===== config.mk =====
export PLATFORM = asap7
export DESIGN_NAME = lsu_bus_ctrl_flat
export DESIGN_NICKNAME = d
export VERILOG_FILES = /design/src/rtl/lsu_bus_ctrl_if.sv /design/src/rtl/lsu_bus_ctrl.sv /design/src/flat_wrapper.sv
export SDC_FILE = /design/constraint.sdc
export NUM_CORES = 1
export LEC_CHECK = 0
export BUFFER_PORTS_ARGS = -buffer_cell BUFx2_ASAP7_75t_R
export CORE_UTILIZATION = 35
export CORNER = TC
export CTS_CLUSTER_DIAMETER = 8
export CTS_CLUSTER_SIZE = 14
export DETAILED_ROUTE_END_ITERATION = 10
export PLACE_DENSITY = 0.59
export SYNTH_ARGS = -nofsm -noshare
export SYNTH_HDL_FRONTEND = slang
export SYNTH_SLANG_ARGS = --single-unit

===== constraint.sdc =====
# times in ps, capacitances in fF
create_clock -name clk -period 248 [get_ports clk]
set_clock_uncertainty 10 [all_clocks]
set_input_delay 12.4 -clock clk [delete_from_list [all_inputs] [get_ports clk]]
set_output_delay 12.4 -clock clk [all_outputs]
set_load 1 [all_outputs]

===== src/rtl/lsu_bus_ctrl_if.sv =====
// Bus-side signal bundle of the LSU bus controller.
// master = controller, slave = memory/interconnect.
interface lsu_bus_ctrl_if;
  logic        bus_req;
  logic        bus_we;
  logic [31:0] bus_addr;
  logic [31:0] bus_wdata;
  logic [3:0]  bus_be;
  logic        bus_gnt;
  logic        bus_rvalid;
  logic [31:0] bus_rdata;

  modport master (
    output bus_req, bus_we, bus_addr, bus_wdata, bus_be,
    input  bus_gnt, bus_rvalid, bus_rdata
  );

  modport slave (
    input  bus_req, bus_we, bus_addr, bus_wdata, bus_be,
    output bus_gnt, bus_rvalid, bus_rdata
  );
endinterface


===== src/rtl/lsu_bus_ctrl.sv =====
// Load/store unit bus controller: IDLE/REQ/WAIT/RESP sequencer with lane steering and load extension.
// Optional access timeout is enabled by defining LSU_TIMEOUT_EN.
module lsu_bus_ctrl #(
  parameter int unsigned TIMEOUT_CYCLES = 32'd255
) (
  input  logic           clk,
  input  logic           reset,
  input  logic           req_valid,
  input  logic           req_we,
  input  logic [31:0]    req_addr,
  input  logic [31:0]    req_wdata,
  input  logic [2:0]     req_funct3,
  output logic           busy,
  output logic           rsp_valid,
  output logic [31:0]    rsp_rdata,
  output logic           rsp_err,
  lsu_bus_ctrl_if.master bus
);
  localparam logic [1:0] ST_IDLE = 2'd0;
  localparam logic [1:0] ST_REQ  = 2'd1;
  localparam logic [1:0] ST_WAIT = 2'd2;
  localparam logic [1:0] ST_RESP = 2'd3;

  function automatic logic size_illegal(input logic [2:0] f3, input logic we);
    size_illegal = (f3[1:0] == 2'b11) || (f3[2:1] == 2'b11) || (f3[2] && f3[0] && we);
  endfunction

  function automatic logic misaligned(input logic [2:0] f3, input logic [1:0] lo);
    misaligned = ((f3[1:0] == 2'b01) && lo[0]) || ((f3[1:0] == 2'b10) && (lo != 2'b00));
  endfunction

  function automatic logic [3:0] be_of(input logic [2:0] f3, input logic [1:0] lo);
    case (f3[1:0])
      2'b00:   be_of = 4'b0001 << lo;
      2'b01:   be_of = lo[1] ? 4'b1100 : 4'b0011;
      2'b10:   be_of = 4'b1111;
      default: be_of = 4'b0000;
    endcase
  endfunction

  function automatic logic [31:0] wdata_of(input logic [2:0] f3, input logic [31:0] d);
    case (f3[1:0])
      2'b00:   wdata_of = {4{d[7:0]}};
      2'b01:   wdata_of = {2{d[15:0]}};
      default: wdata_of = d;
    endcase
  endfunction

  function automatic logic [31:0] load_ext(input logic [31:0] d, input logic [1:0] lo,
                                           input logic [2:0] f3);
    logic [7:0]  b;
    logic [15:0] h;
    case (lo)
      2'd0:    b = d[7:0];
      2'd1:    b = d[15:8];
      2'd2:    b = d[23:16];
      default: b = d[31:24];
    endcase
    h = lo[1] ? d[31:16] : d[15:0];
    case (f3[1:0])
      2'b00:   load_ext = {{24{b[7] & ~f3[2]}}, b};
      2'b01:   load_ext = {{16{h[15] & ~f3[2]}}, h};
      2'b10:   load_ext = d;
      default: load_ext = 32'd0;
    endcase
  endfunction

  logic [1:0]  state_r, state_s;
  logic        bad_r, bad_s;
  logic [1:0]  lo_r, lo_s;
  logic [2:0]  f3_r, f3_s;
  logic        busy_r, busy_s;
  logic        rsp_valid_r, rsp_valid_s;
  logic [31:0] rsp_rdata_r, rsp_rdata_s;
  logic        rsp_err_r, rsp_err_s;
  logic        bus_req_r, bus_req_s;
  logic        bus_we_r, bus_we_s;
  logic [31:0] bus_addr_r, bus_addr_s;
  logic [31:0] bus_wdata_r, bus_wdata_s;
  logic [3:0]  bus_be_r, bus_be_s;
  logic        tmo_s;

`ifdef LSU_TIMEOUT_EN
  localparam logic [15:0] TMO_LAST = 16'(TIMEOUT_CYCLES - 32'd1);
  logic [15:0] cnt_r;

  assign tmo_s = ((state_r == ST_REQ) || (state_r == ST_WAIT)) && (cnt_r == TMO_LAST);

  // Access age counter: held at zero in IDLE so it starts from zero on entry to REQ.
  always_ff @(posedge clk) begin
    if (!reset) begin
      cnt_r <= 16'd0;
    end else if ((state_r == ST_REQ) || (state_r == ST_WAIT)) begin
      cnt_r <= cnt_r + 16'd1;
    end else begin
      cnt_r <= 16'd0;
    end
  end
`else
  assign tmo_s = 1'b0;
`endif

  // Next-state and next-output decode; rejected requests spend one bus-silent REQ cycle.
  always_comb begin
    state_s     = state_r;
    bad_s       = bad_r;
    lo_s        = lo_r;
    f3_s        = f3_r;
    bus_req_s   = bus_req_r;
    bus_we_s    = bus_we_r;
    bus_addr_s  = bus_addr_r;
    bus_wdata_s = bus_wdata_r;
    bus_be_s    = bus_be_r;
    rsp_valid_s = 1'b0;
    rsp_err_s   = 1'b0;
    rsp_rdata_s = 32'd0;
    case (state_r)
      ST_IDLE: begin
        if (req_valid) begin
          bad_s       = size_illegal(req_funct3, req_we) || misaligned(req_funct3, req_addr[1:0]);
          lo_s        = req_addr[1:0];
          f3_s        = req_funct3;
          bus_req_s   = ~bad_s;
          bus_we_s    = req_we;
          bus_addr_s  = {req_addr[31:2], 2'b00};
          bus_wdata_s = wdata_of(req_funct3, req_wdata);
          bus_be_s    = be_of(req_funct3, req_addr[1:0]);
          state_s     = ST_REQ;
        end else begin
          state_s = ST_IDLE;
        end
      end
      ST_REQ: begin
        if (bad_r || tmo_s) begin
          bus_req_s   = 1'b0;
          rsp_valid_s = 1'b1;
          rsp_err_s   = 1'b1;
          state_s     = ST_RESP;
        end else if (bus.bus_gnt) begin
          bus_req_s = 1'b0;
          state_s   = ST_WAIT;
        end else begin
          state_s = ST_REQ;
        end
      end
      ST_WAIT: begin
        if (tmo_s) begin
          rsp_valid_s = 1'b1;
          rsp_err_s   = 1'b1;
          state_s     = ST_RESP;
        end else if (bus.bus_rvalid) begin
          rsp_valid_s = 1'b1;
          rsp_rdata_s = bus_we_r ? 32'd0 : load_ext(bus.bus_rdata, lo_r, f3_r);
          state_s     = ST_RESP;
        end else begin
          state_s = ST_WAIT;
        end
      end
      ST_RESP: begin
        state_s = ST_IDLE;
      end
      default: begin
        bus_req_s = 1'b0;
        state_s   = ST_IDLE;
      end
    endcase
    busy_s = (state_s != ST_IDLE);
  end

  // State and output registers with synchronous active-low reset.
  always_ff @(posedge clk) begin
    if (!reset) begin
      state_r     <= ST_IDLE;
      bad_r       <= 1'b0;
      lo_r        <= 2'b00;
      f3_r        <= 3'b000;
      busy_r      <= 1'b0;
      rsp_valid_r <= 1'b0;
      rsp_rdata_r <= 32'd0;
      rsp_err_r   <= 1'b0;
      bus_req_r   <= 1'b0;
      bus_we_r    <= 1'b0;
      bus_addr_r  <= 32'd0;
      bus_wdata_r <= 32'd0;
      bus_be_r    <= 4'b0000;
    end else begin
      state_r     <= state_s;
      bad_r       <= bad_s;
      lo_r        <= lo_s;
      f3_r        <= f3_s;
      busy_r      <= busy_s;
      rsp_valid_r <= rsp_valid_s;
      rsp_rdata_r <= rsp_rdata_s;
      rsp_err_r   <= rsp_err_s;
      bus_req_r   <= bus_req_s;
      bus_we_r    <= bus_we_s;
      bus_addr_r  <= bus_addr_s;
      bus_wdata_r <= bus_wdata_s;
      bus_be_r    <= bus_be_s;
    end
  end

  assign busy          = busy_r;
  assign rsp_valid     = rsp_valid_r;
  assign rsp_rdata     = rsp_rdata_r;
  assign rsp_err       = rsp_err_r;
  assign bus.bus_req   = bus_req_r;
  assign bus.bus_we    = bus_we_r;
  assign bus.bus_addr  = bus_addr_r;
  assign bus.bus_wdata = bus_wdata_r;
  assign bus.bus_be    = bus_be_r;
endmodule


===== src/flat_wrapper.sv =====
// flat-port wrapper written by rule: the top's interface ports become plain ports
module lsu_bus_ctrl_flat 
#(
  parameter int unsigned TIMEOUT_CYCLES = 32'd255
)
  (clk, reset, req_valid, req_we, req_addr, req_wdata, req_funct3, busy, rsp_valid, rsp_rdata, rsp_err, bus_bus_req, bus_bus_we, bus_bus_addr, bus_bus_wdata, bus_bus_be, bus_bus_gnt, bus_bus_rvalid, bus_bus_rdata);
  lsu_bus_ctrl_if bus_i ();
  input  logic clk;
  input  logic reset;
  input  logic req_valid;
  input  logic req_we;
  input  logic [31:0] req_addr;
  input  logic [31:0] req_wdata;
  input  logic [2:0] req_funct3;
  output logic busy;
  output logic rsp_valid;
  output logic [31:0] rsp_rdata;
  output logic rsp_err;
  output wire logic [$bits(bus_i.bus_req)-1:0] bus_bus_req;
  output wire logic [$bits(bus_i.bus_we)-1:0] bus_bus_we;
  output wire logic [$bits(bus_i.bus_addr)-1:0] bus_bus_addr;
  output wire logic [$bits(bus_i.bus_wdata)-1:0] bus_bus_wdata;
  output wire logic [$bits(bus_i.bus_be)-1:0] bus_bus_be;
  input wire logic [$bits(bus_i.bus_gnt)-1:0] bus_bus_gnt;
  input wire logic [$bits(bus_i.bus_rvalid)-1:0] bus_bus_rvalid;
  input wire logic [$bits(bus_i.bus_rdata)-1:0] bus_bus_rdata;
  assign bus_bus_req = bus_i.bus_req;
  assign bus_bus_we = bus_i.bus_we;
  assign bus_bus_addr = bus_i.bus_addr;
  assign bus_bus_wdata = bus_i.bus_wdata;
  assign bus_bus_be = bus_i.bus_be;
  assign bus_i.bus_gnt = bus_bus_gnt;
  assign bus_i.bus_rvalid = bus_bus_rvalid;
  assign bus_i.bus_rdata = bus_bus_rdata;
  lsu_bus_ctrl #(.TIMEOUT_CYCLES(TIMEOUT_CYCLES)) u_core (.clk(clk), .reset(reset), .req_valid(req_valid), .req_we(req_we), .req_addr(req_addr), .req_wdata(req_wdata), .req_funct3(req_funct3), .busy(busy), .rsp_valid(rsp_valid), .rsp_rdata(rsp_rdata), .rsp_err(rsp_err), .bus(bus_i));
endmodule

==> results of run 1 <==
## registers in the layout, summed over array words and instances (netlist names)
name / count
u_core.bus.bus_we: 1
u_core.busy: 1
u_core.bad_r: 1
u_core.bus.bus_addr: 30
u_core.rsp_err: 1
u_core.state_r: 2
u_core.lo_r: 2
u_core.bus.bus_wdata: 32
u_core.f3_r: 3
u_core.bus.bus_req: 1
u_core.bus.bus_be: 4
u_core.rsp_valid: 1
u_core.rsp_rdata: 32
## cell families after synthesis
family                 Yosys count  share of synthesized area, %
AOI/OAI and AO/OA              213                          31.1
buffers and inverters          162                          11.5
and+or+nand+nor                121                          14.4
DFF                            111                          42.9
other                            1                        0.0580
## metal layers
metal  routed length (µm)  share of wire, %  global-route usage, %
M3                   1020                48                   18.1
M2                    790                37                   19.5
M4                    239                11                   3.88
M7                      0                 0                      0
M5                     78               3.7                   2.50
M6                      0                 0                      0
## cell type report
type	instances	area, µm²	share of cell area [%]
clock inverters	5	0.933	0.847
inverters	116	5.10	4.63
repair buffers	438	32.7	29.6
flip-flops and latches	111	32.4	29.4
clock buffers	11	1.56	1.42
well taps	108	3.15	2.86
tie cells	2	0.0875	0.0794
multi-input cells	334	34.3	31.1
## path summary, 6_finish.rpt
path	from	to	slack, ps
max	u_core.lo_r[1]	u_core.rsp_rdata[30]	5
min	req_funct3[1]	u_core.bus.bus_wdata[30]	4
max reg2reg	u_core.lo_r[1]	u_core.rsp_rdata[30]	5
min reg2reg	u_core.bus.bus_req	u_core.bus.bus_req	58
## cells in the mapped netlist (10+ instances only)
library cell	number
AND2x2	33
OA211x2	85
INVx1	115
OA21x2	45
AO221x1	10
NAND2x1	15
AO22x1	14
DFFHQNx1	111
AND3x1	23
BUFx2	39
OR2x2	43
AO21x1	52
## worst max-delay path, delay by kind of cell (launching register included)
kind	cells	cell delay, ps
flip-flops	1	75
AO/OA/AOI/OAI	3	121
AND/OR/NAND/NOR	1	35
## power by group
group | internal [mW] | switching (mW)
clock | 0.136 | 0.194
sequential | 0.590 | 0.0183
combinational | 0.238 | 0.182
## metrics by stage
stage	utilization, %	total power, mW	hold slack, ps	setup slack, ps
floorplan	-	0.885	20.1	3.80
global placement	43.3	0.986	43.6	2.46
detailed placement	43.3	0.989	43.3	-0.121
CTS	50.8	1.36	-13.5	1.73
global route	51.7	1.40	0.202	-1.73
finish	51.7	1.36	3.91	4.70
## repair_timing
action	CTS	global route
hold endpoints to repair	109	24
setup buffers	0	1
resized for setup	1	3
endpoints found under the setup margin	26	35
hold buffers	184	24
==> summary.md, run 1 <==
| Metric | Value |
|---|---|
| Flops & latches, synth | `111` |
| Synth Flop Type | `DFFHQNx1` |
| Pleak | `101 nW` |
| Area contributors post-synth | `DFFHQNx1 (43%), OA211x2 (13%), INVx1 (6.7%)` |
| Post-Synthesis Cells | `608` |
| Vias per cell | `6.26` |
| Cell Chain, Critical Path | `AND2x2 > AO221x1 > OA211x2 > OA21x2` |
| CP required | `306 ps` |
| Vias in the first global route | `6,733` |
| Placer Congestion | `0.574` |
| Mapped cell area | `75.4 µm²` |
| Final ANT Viol Nets | `0` |
| # rows | `54` |
| Leading cell types in the layout, fill and taps excluded | `BUFx2 (415), INVx1 (114), DFFHQNx1 (110)` |
| Initial DRC Count | `127` |
| Status | `finished, final reports clean` |
| Worst skew pair latency | `70 ps` |
| Synth async-reset ratio | `0%` |
| Final Hold Viols | `0` |
| Yosys top cell area share | `42.9%` |
| Yosys warns | `1` |
| P&R area growth vs syn | `46.2%` |
| Slowest cell on the critical path | `DFFHQNx1` |
| Die area | `278 µm²` |
| Crit path max fanout | `16` |
| Share of cells above drive strength 1 | `65.8%` |
| CTS Buf Count | `9` |
| Slew Limit Fails | `0` |
| WS Path Type | `reg2reg` |
| Setup TNS | `0 ps` |
| Total track usage | `9.02%` |
| Clock slew at reported path FFs | `34 ps` |
| Initial core utilization | `35.3%` |
| Placed cell area | `92.4 µm²` |
| WL final | `2130 µm` |
| Crit-path max cell delay | `75 ps` |
| CTS tree | `built` |
| Sequential cell area fraction in the yosys report | `42.9%` |
| Achievable Freq | `4110 MHz` |
| Final Setup Violations | `0` |
| Final #Nets | `1,117` |
| Min Tclk post-route | `243 ps` |
| PwrDens | `12,300 nW/µm²` |
| Die Y | `16.7 µm` |
| GRT overflow | `0` |
| Clock Tree Buf Depth | `2` |
| WP data arrival | `302 ps` |
| Placed cells | `900` |
| FF-to-FF path depth | `4` |
| Antenna diode count | `0` |
| Final Cycle Share | `98.1%` |
| I/O pin count | `210` |
| Worst hold path class | `in2reg` |
| Drt drc | `0` |
| Avg Synthesized Cell Area | `0.124 µm²` |
| CP Launch Type | `flip-flop` |
| Sink Count | `111` |
| Worst-Margin Slew | `67.7 ps` |
| Hpwl dp | `1490 µm` |
| Die W | `16.7 µm` |
| RSZ-0062 raised after global routing | `yes` |
| Most common cell after layout, fill and taps aside | `BUFx2` |
| Worst setup EP type | `flip-flop` |
| Drt wl/cell | `1.89 µm` |
| Max-cap violations | `0` |
| Yosys cell types | `25` |
| Worst hold stages | `3` |
| First-pass GRT wire length | `3280 µm` |
| TritonRoute pass-1 iters | `4` |
| H-tree depth | `3` |
| Maximum vdd drop | `3.49 mV` |
| Largest net degree at the start of global routing | `45` |
| Slew HR | `78.8%` |
| Area leader, netlist | `DFFHQNx1` |
| Filler cell count | `1,059` |
| Via count | `7,037` |
| Post-route cell area | `110 µm²` |
| CORE AREA | `213 µm²` |
| Finished Layout Cells | `1,125` |
| Root buf cell | `BUFx4` |
| Port bufs | `207` |
Note: power is estimated with default switching activity, not from simulation.
==> inputs of run 2 (changes only) <==
CORE_ASPECT_RATIO = 0.75   (was default)
==> run 2 against run 1 <==
  * Fmax down 0.28%
  * Wire length up 1.2%
  * Count of clock-buffer cells in the layout up 3
  * Sequential share of layout area up 0.75 points
  * Non-clock buffer count down 30
  * Sequential power about the same
  * Critical path depth unchanged
  * Sequential cell count unchanged
  * Worst setup slack worse by 0.69 ps
  * Core utilization down 0.45 points
  * Critical endpoint is now u_core.rsp_rdata[27]
  * Largest cell class unchanged
==> summary.md, run 2 (synthesis gave the netlist of run 1 again) <==
| Metric | Value |
|---|---|
| Slew Limit Fails | `0` |
| Pleak | `99.5 nW` |
| # rows | `46` |
| Drt wl/cell | `1.99 µm` |
| Achievable Freq | `4100 MHz` |
| Slowest cell on the critical path | `DFFHQNx1` |
| Sequential share of power | `45.3%` |
| CTS Buf Count | `9` |
| Sw power | `379 µW` |
| Final Cycle Share | `98.4%` |
| Max-cap violations | `0` |
| GRT overflow | `0` |
| RSZ-0062 raised after global routing | `no` |
| Sw frac | `28.2%` |
| Final Setup Violations | `0` |
| Area occupied by multi-input gates | `34.4 µm²` |
| Worst setup EP type | `flip-flop` |
| CTS tree | `built` |
| CP required | `302 ps` |
| Maximum vdd drop | `3.93 mV` |
| PwrDens | `12,500 nW/µm²` |
| CORE AREA | `210 µm²` |
| TritonRoute pass-1 iters | `4` |
| Worst hold path class | `in2reg` |
| Seq. cell area | `32.4 µm²` |
| Share of cells above drive strength 1 | `64.8%` |
| Worst hold stages | `4` |
| I/O pin count | `210` |
| Internal power | `965 µW` |
| Hold path startpoint | `req_valid` |
| Drt drc | `0` |
| Most common cell after layout, fill and taps aside | `BUFx2` |
| WL final | `2150 µm` |
| Crit path max fanout | `8` |
| Vias in the first global route | `6,627` |
| Final ANT Viol Nets | `0` |
| Via count | `6,992` |
| First-pass GRT wire length | `3230 µm` |
| Worst Hold End | `u_core.state_r[0]` |
| Min Tclk post-route | `244 ps` |
| Largest net degree at the start of global routing | `79` |
| CP Launch Type | `flip-flop` |
| Final #Nets | `1,088` |
| Initial DRC Count | `162` |
| Sink Count | `111` |
| Worst r2r dst | `u_core.rsp_rdata[27]` |
| Crit-path max cell delay | `75 ps` |
| Leading cell types in the layout, fill and taps excluded | `BUFx2 (381), INVx1 (114), DFFHQNx1 (110)` |
| Port bufs | `207` |
| FF-to-FF path depth | `4` |
| DP Worst Slack | `-8.93 ps` |
| Vias per cell | `6.47` |
| Clock Tree Buf Depth | `2` |
| Root buf cell | `BUFx4` |
| Die area | `279 µm²` |
| Initial core utilization | `35.9%` |
| Antenna diode count | `0` |
| Die W | `18.9 µm` |
| WP data arrival | `298 ps` |
| Placed cell area | `92.5 µm²` |
| Die Y | `14.7 µm` |
| Slew HR | `58.3%` |
| H-tree depth | `3` |
| Filler cell count | `1,055` |
| Final Hold Viols | `0` |
| Clock Power Share | `23.3%` |
| WS Path Type | `reg2reg` |
| RR Startpoint | `u_core.lo_r[1]` |
| Cell Chain, Critical Path | `AND2x2 > AO221x1 > OA211x2 > OA21x2` |
| Post-route cell area | `107 µm²` |
| Placer Congestion | `0.571` |
| Setup ws final | `4.01 ps` |
| Worst skew pair latency | `68 ps` |
| Clock slew at reported path FFs | `31 ps` |
| Worst-Margin Slew | `133 ps` |
| Gate power share | `31.4%` |
| Hpwl dp | `1500 µm` |
| P&R area growth vs syn | `42.6%` |
| Status | `finished, final reports clean` |
| R2R setup slack | `4 ps` |
| Total track usage | `9.03%` |
-- run 2: final cells by class --
| cell class | count | area share (%) |
|---|---|---|
| Tap cell | 92 | 2.50 |
| Timing Repair Buffer | 408 | 28.6 |
| Multi-Input combinational cell | 335 | 32.0 |
| Clock inverter | 2 | 0.203 |
| Sequential cell | 111 | 30.1 |
| Clock buffer | 14 | 1.65 |
| Tie cell | 2 | 0.0814 |
| Inverter | 116 | 4.75 |
-- run 2: power groups by stage --
stage	registers, mW	logic [mW]	clock network (mW)
floorplan	0.630	0.255	0
global placement	0.631	0.363	0
detailed placement	0.631	0.366	0
CTS	0.608	0.413	0.319
global route	0.610	0.442	0.330
finish	0.608	0.422	0.313
-- run 2: what timing repair did --
action	4_1_cts	5_1_grt
resized for setup	1	1
endpoints found under the setup margin	29	17
hold buffers	152	21
pin swaps	1	0
endpoints found under the hold margin	106	21
cloned	1	0
setup buffers	1	2
-- run 2: how the worst max path moves through the flow --
stage                            from              endpoint  slack, ps  cells past startpoint
floorplan           u_core.state_r[1]  u_core.rsp_rdata[21]          4                      5
global placement       u_core.lo_r[1]  u_core.rsp_rdata[28]          1                      4
detailed placement     u_core.lo_r[1]  u_core.rsp_rdata[28]         -9                      4
CTS                 u_core.state_r[0]   u_core.rsp_rdata[0]          6                      4
global route           u_core.lo_r[1]  u_core.rsp_rdata[27]        0.4                      4
finish                 u_core.lo_r[1]  u_core.rsp_rdata[27]          4                      4
-- run 2: per-stage QoR --
| step | utilization, % | power [mW] | setup TNS (ps) | hold WS [ps] | std cells |
|---|---|---|---|---|---|
| 6_report | 51.2 | 1.34 | 0 | 3.80 | 1080 |
| 5_1_grt | 51.2 | 1.38 | 0 | 0.538 | 1080 |
| 4_1_cts | 50.4 | 1.34 | 0 | 0.0120 | 1057 |
| 3_5_place_dp | 44.0 | 0.998 | -160 | 43.8 | 887 |
| 3_3_place_gp | 44.0 | 0.994 | 0 | 43.7 | 887 |
| 2_1_floorplan | - | 0.885 | 0 | 20.1 | 609 |
-- run 2: layer usage --
metal | GRT usage (%) | routed length (µm) | up-vias | share of wire, %
M1 | - | - | 2785 | -
M7 | 0 | 0 | - | 0
M6 | 0 | 0 | 0 | 0
M2 | 20.5 | 839 | 3554 | 39
M5 | 3.39 | 138 | 0 | 6.4
M3 | 16.7 | 939 | 514 | 44
M4 | 3.67 | 232 | 139 | 11
-- run 2: critical path, delay by kind of cell (launching register included) --
family             cells  cell delay [ps]
and+or+nand+nor        1               36
DFF                    1               75
AOI/OAI and AO/OA      3              119
==> inputs of run 3 (changes only) <==
CORE_ASPECT_RATIO = 1.25   (was 0.75)
clock period = 210 ps   (was 248 ps; I/O delays follow)
==> run 3 against run 2 <==
  * The run now ends with negative setup slack unresolved
  * First-iteration DRC count is 33% lower
  * Sequential cell count did not move
  * Non-clock buffer count increased by 35
  * Wire length is 0.42% lower
  * Sequential power up 18%
  * Sequential share of layout area fell by 1.4 points
  * Critical path depth up 2
  * Core utilization up 2.1 points
  * Worst setup slack worse by 34 ps
  * Combinational power grew 25%
  * Die area barely moved
  * Fmax increased by 1.5%
  * Critical path type unchanged
==> summary.md, run 3 (synthesis gave the netlist of run 1 again) <==
| Metric | Value |
|---|---|
| Status | `finished with violations` |
| Failing checks | `negative setup slack` |
| H-tree depth | `3` |
| Pleak | `106 nW` |
| Worst setup EP type | `flip-flop` |
| CP Launch Type | `flip-flop` |
| CP required | `265 ps` |
| Port bufs | `207` |
| WL M2 | `709 µm` |
| Hpwl dp | `1490 µm` |
| Share of cells above drive strength 1 | `66.6%` |
| P&R area growth vs syn | `49.6%` |
| GRT overflow | `0` |
| Finished Core Util | `53.3%` |
| I/O pin count | `210` |
| Final ANT Viol Nets | `0` |
| WS Path Type | `reg2reg` |
| Sink Count | `111` |
| First-pass GRT wire length | `3330 µm` |
| Post-route cell area | `113 µm²` |
| CTS Buf Count | `9` |
| Min Tclk post-route | `240 ps` |
| Largest net degree at the start of global routing | `79` |
| RSZ-0062 raised after global routing | `yes` |
| Vias per cell | `6.28` |
| Worst skew pair latency | `69 ps` |
| PwrDens | `14,400 nW/µm²` |
| Placed cell area | `94.5 µm²` |
| Root buf cell | `BUFx4` |
| Final Cycle Share | `114%` |
| Antenna diode count | `0` |
| Final Setup Violations | `103` |
| Die W | `15.1 µm` |
| Worst hold path class | `in2reg` |
| Initial core utilization | `35.6%` |
| CTS tree | `built` |
| Slew Limit Fails | `0` |
| Finished Layout Cells | `1,143` |
| Drt wl/cell | `1.87 µm` |
| Die area | `278 µm²` |
| Filler cell count | `1,077` |
| Total track usage | `9.15%` |
| Die Y | `18.4 µm` |
| Leading cell types in the layout, fill and taps excluded | `BUFx2 (403), INVx1 (112), DFFHQNx1 (109)` |
| Crit path max fanout | `14` |
| Max-cap violations | `0` |
| WP data arrival | `296 ps` |
| TritonRoute pass-1 iters | `6` |
| WL final | `2140 µm` |
| M4 WL | `267 µm` |
| Achievable Freq | `4160 MHz` |
| CORE AREA | `212 µm²` |
| Seq. cell area | `32.4 µm²` |
| Area occupied by multi-input gates | `34.7 µm²` |
| Clock slew at reported path FFs | `32 ps` |
| Most common cell after layout, fill and taps aside | `BUFx2` |
| Maximum vdd drop | `4.38 mV` |
| DR WL M3 | `1050 µm` |
| Worst-Margin Slew | `100 ps` |
| Initial DRC Count | `109` |
| Fin Hold WS | `3.75 ps` |
| Via count | `7,182` |
| Placer Congestion | `0.585` |
| Drt drc | `0` |
| Final Hold Viols | `0` |
| Final #Nets | `1,123` |
| # rows | `60` |
| Clock Tree Buf Depth | `2` |
| Slew HR | `68.7%` |
| Setup ws final | `-30.3 ps` |
| Placed cells | `924` |
| Vias in the first global route | `6,952` |
run 3: report_power, final:
group | leakage, nW | internal (mW) | switching, mW
clock | 2.56 | 0.147 | 0.229
sequential | 25.0 | 0.697 | 0.0210
combinational | 78.0 | 0.306 | 0.222
run 3: what timing repair did:
action / CTS / global route
endpoints found under the hold margin: 107 / 4
setup endpoints to repair: 105 / 106
resized for setup: 14 / 8
pin swaps: 11 / 5
setup buffers: 3 / 2
hold buffers: 190 / 4
cloned: 2 / 2
run 3: stage by stage:
| stage | TNS, ps | total power [mW] | setup WS (ps) |
|---|---|---|---|
| final | -2278 | 1.62 | -30.3 |
| after global routing | -2994 | 1.67 | -37.2 |
| after CTS | -2198 | 1.62 | -29.2 |
| after detailed placement | -2256 | 1.19 | -35.7 |
| after global placement | -2079 | 1.18 | -31.0 |
| after floorplan | -1368 | 1.06 | -25.6 |
run 3: path summary, 6_finish.rpt:
kind / cells after the start / slack, ps / from / end
worst max-delay path: 6 / -30 / u_core.state_r[1] / u_core.bus.bus_wdata[24]
worst min-delay path: 4 / 4 / req_we / u_core.bus.bus_we
worst max register to register: 6 / -30 / u_core.state_r[1] / u_core.bus.bus_wdata[24]
worst min register to register: 2 / 64 / u_core.bad_r / u_core.bad_r
run 3: cell type report:
cell class | instances | area share [%]
multi-input combinational | 335 | 30.7
timing repair buffer | 443 | 30.7
sequential | 111 | 28.7
inverter | 116 | 4.55
tap | 120 | 3.10
clock buffer | 11 | 1.27
clock inverter | 5 | 0.866
tie | 2 | 0.0776
run 3: critical path: stages (launching register included):
cell and delay, ps:
DFFHQNx2 67, BUFx6f 23, NAND3x2 14, BUFx6f 26, AO21x1 28, AO221x1 32
OA211x2 35
run 3: routing by layer:
layer  part of all wire, %  vias up  global-route usage (%)
M5                     5.3        2                    3.37
M3                      49      513                    19.0
M2                      33     3684                    18.1
M7                       0        -                       0
M1                       -     2855                       -
M4                      12      126                    4.19
M6                       0        2                       0
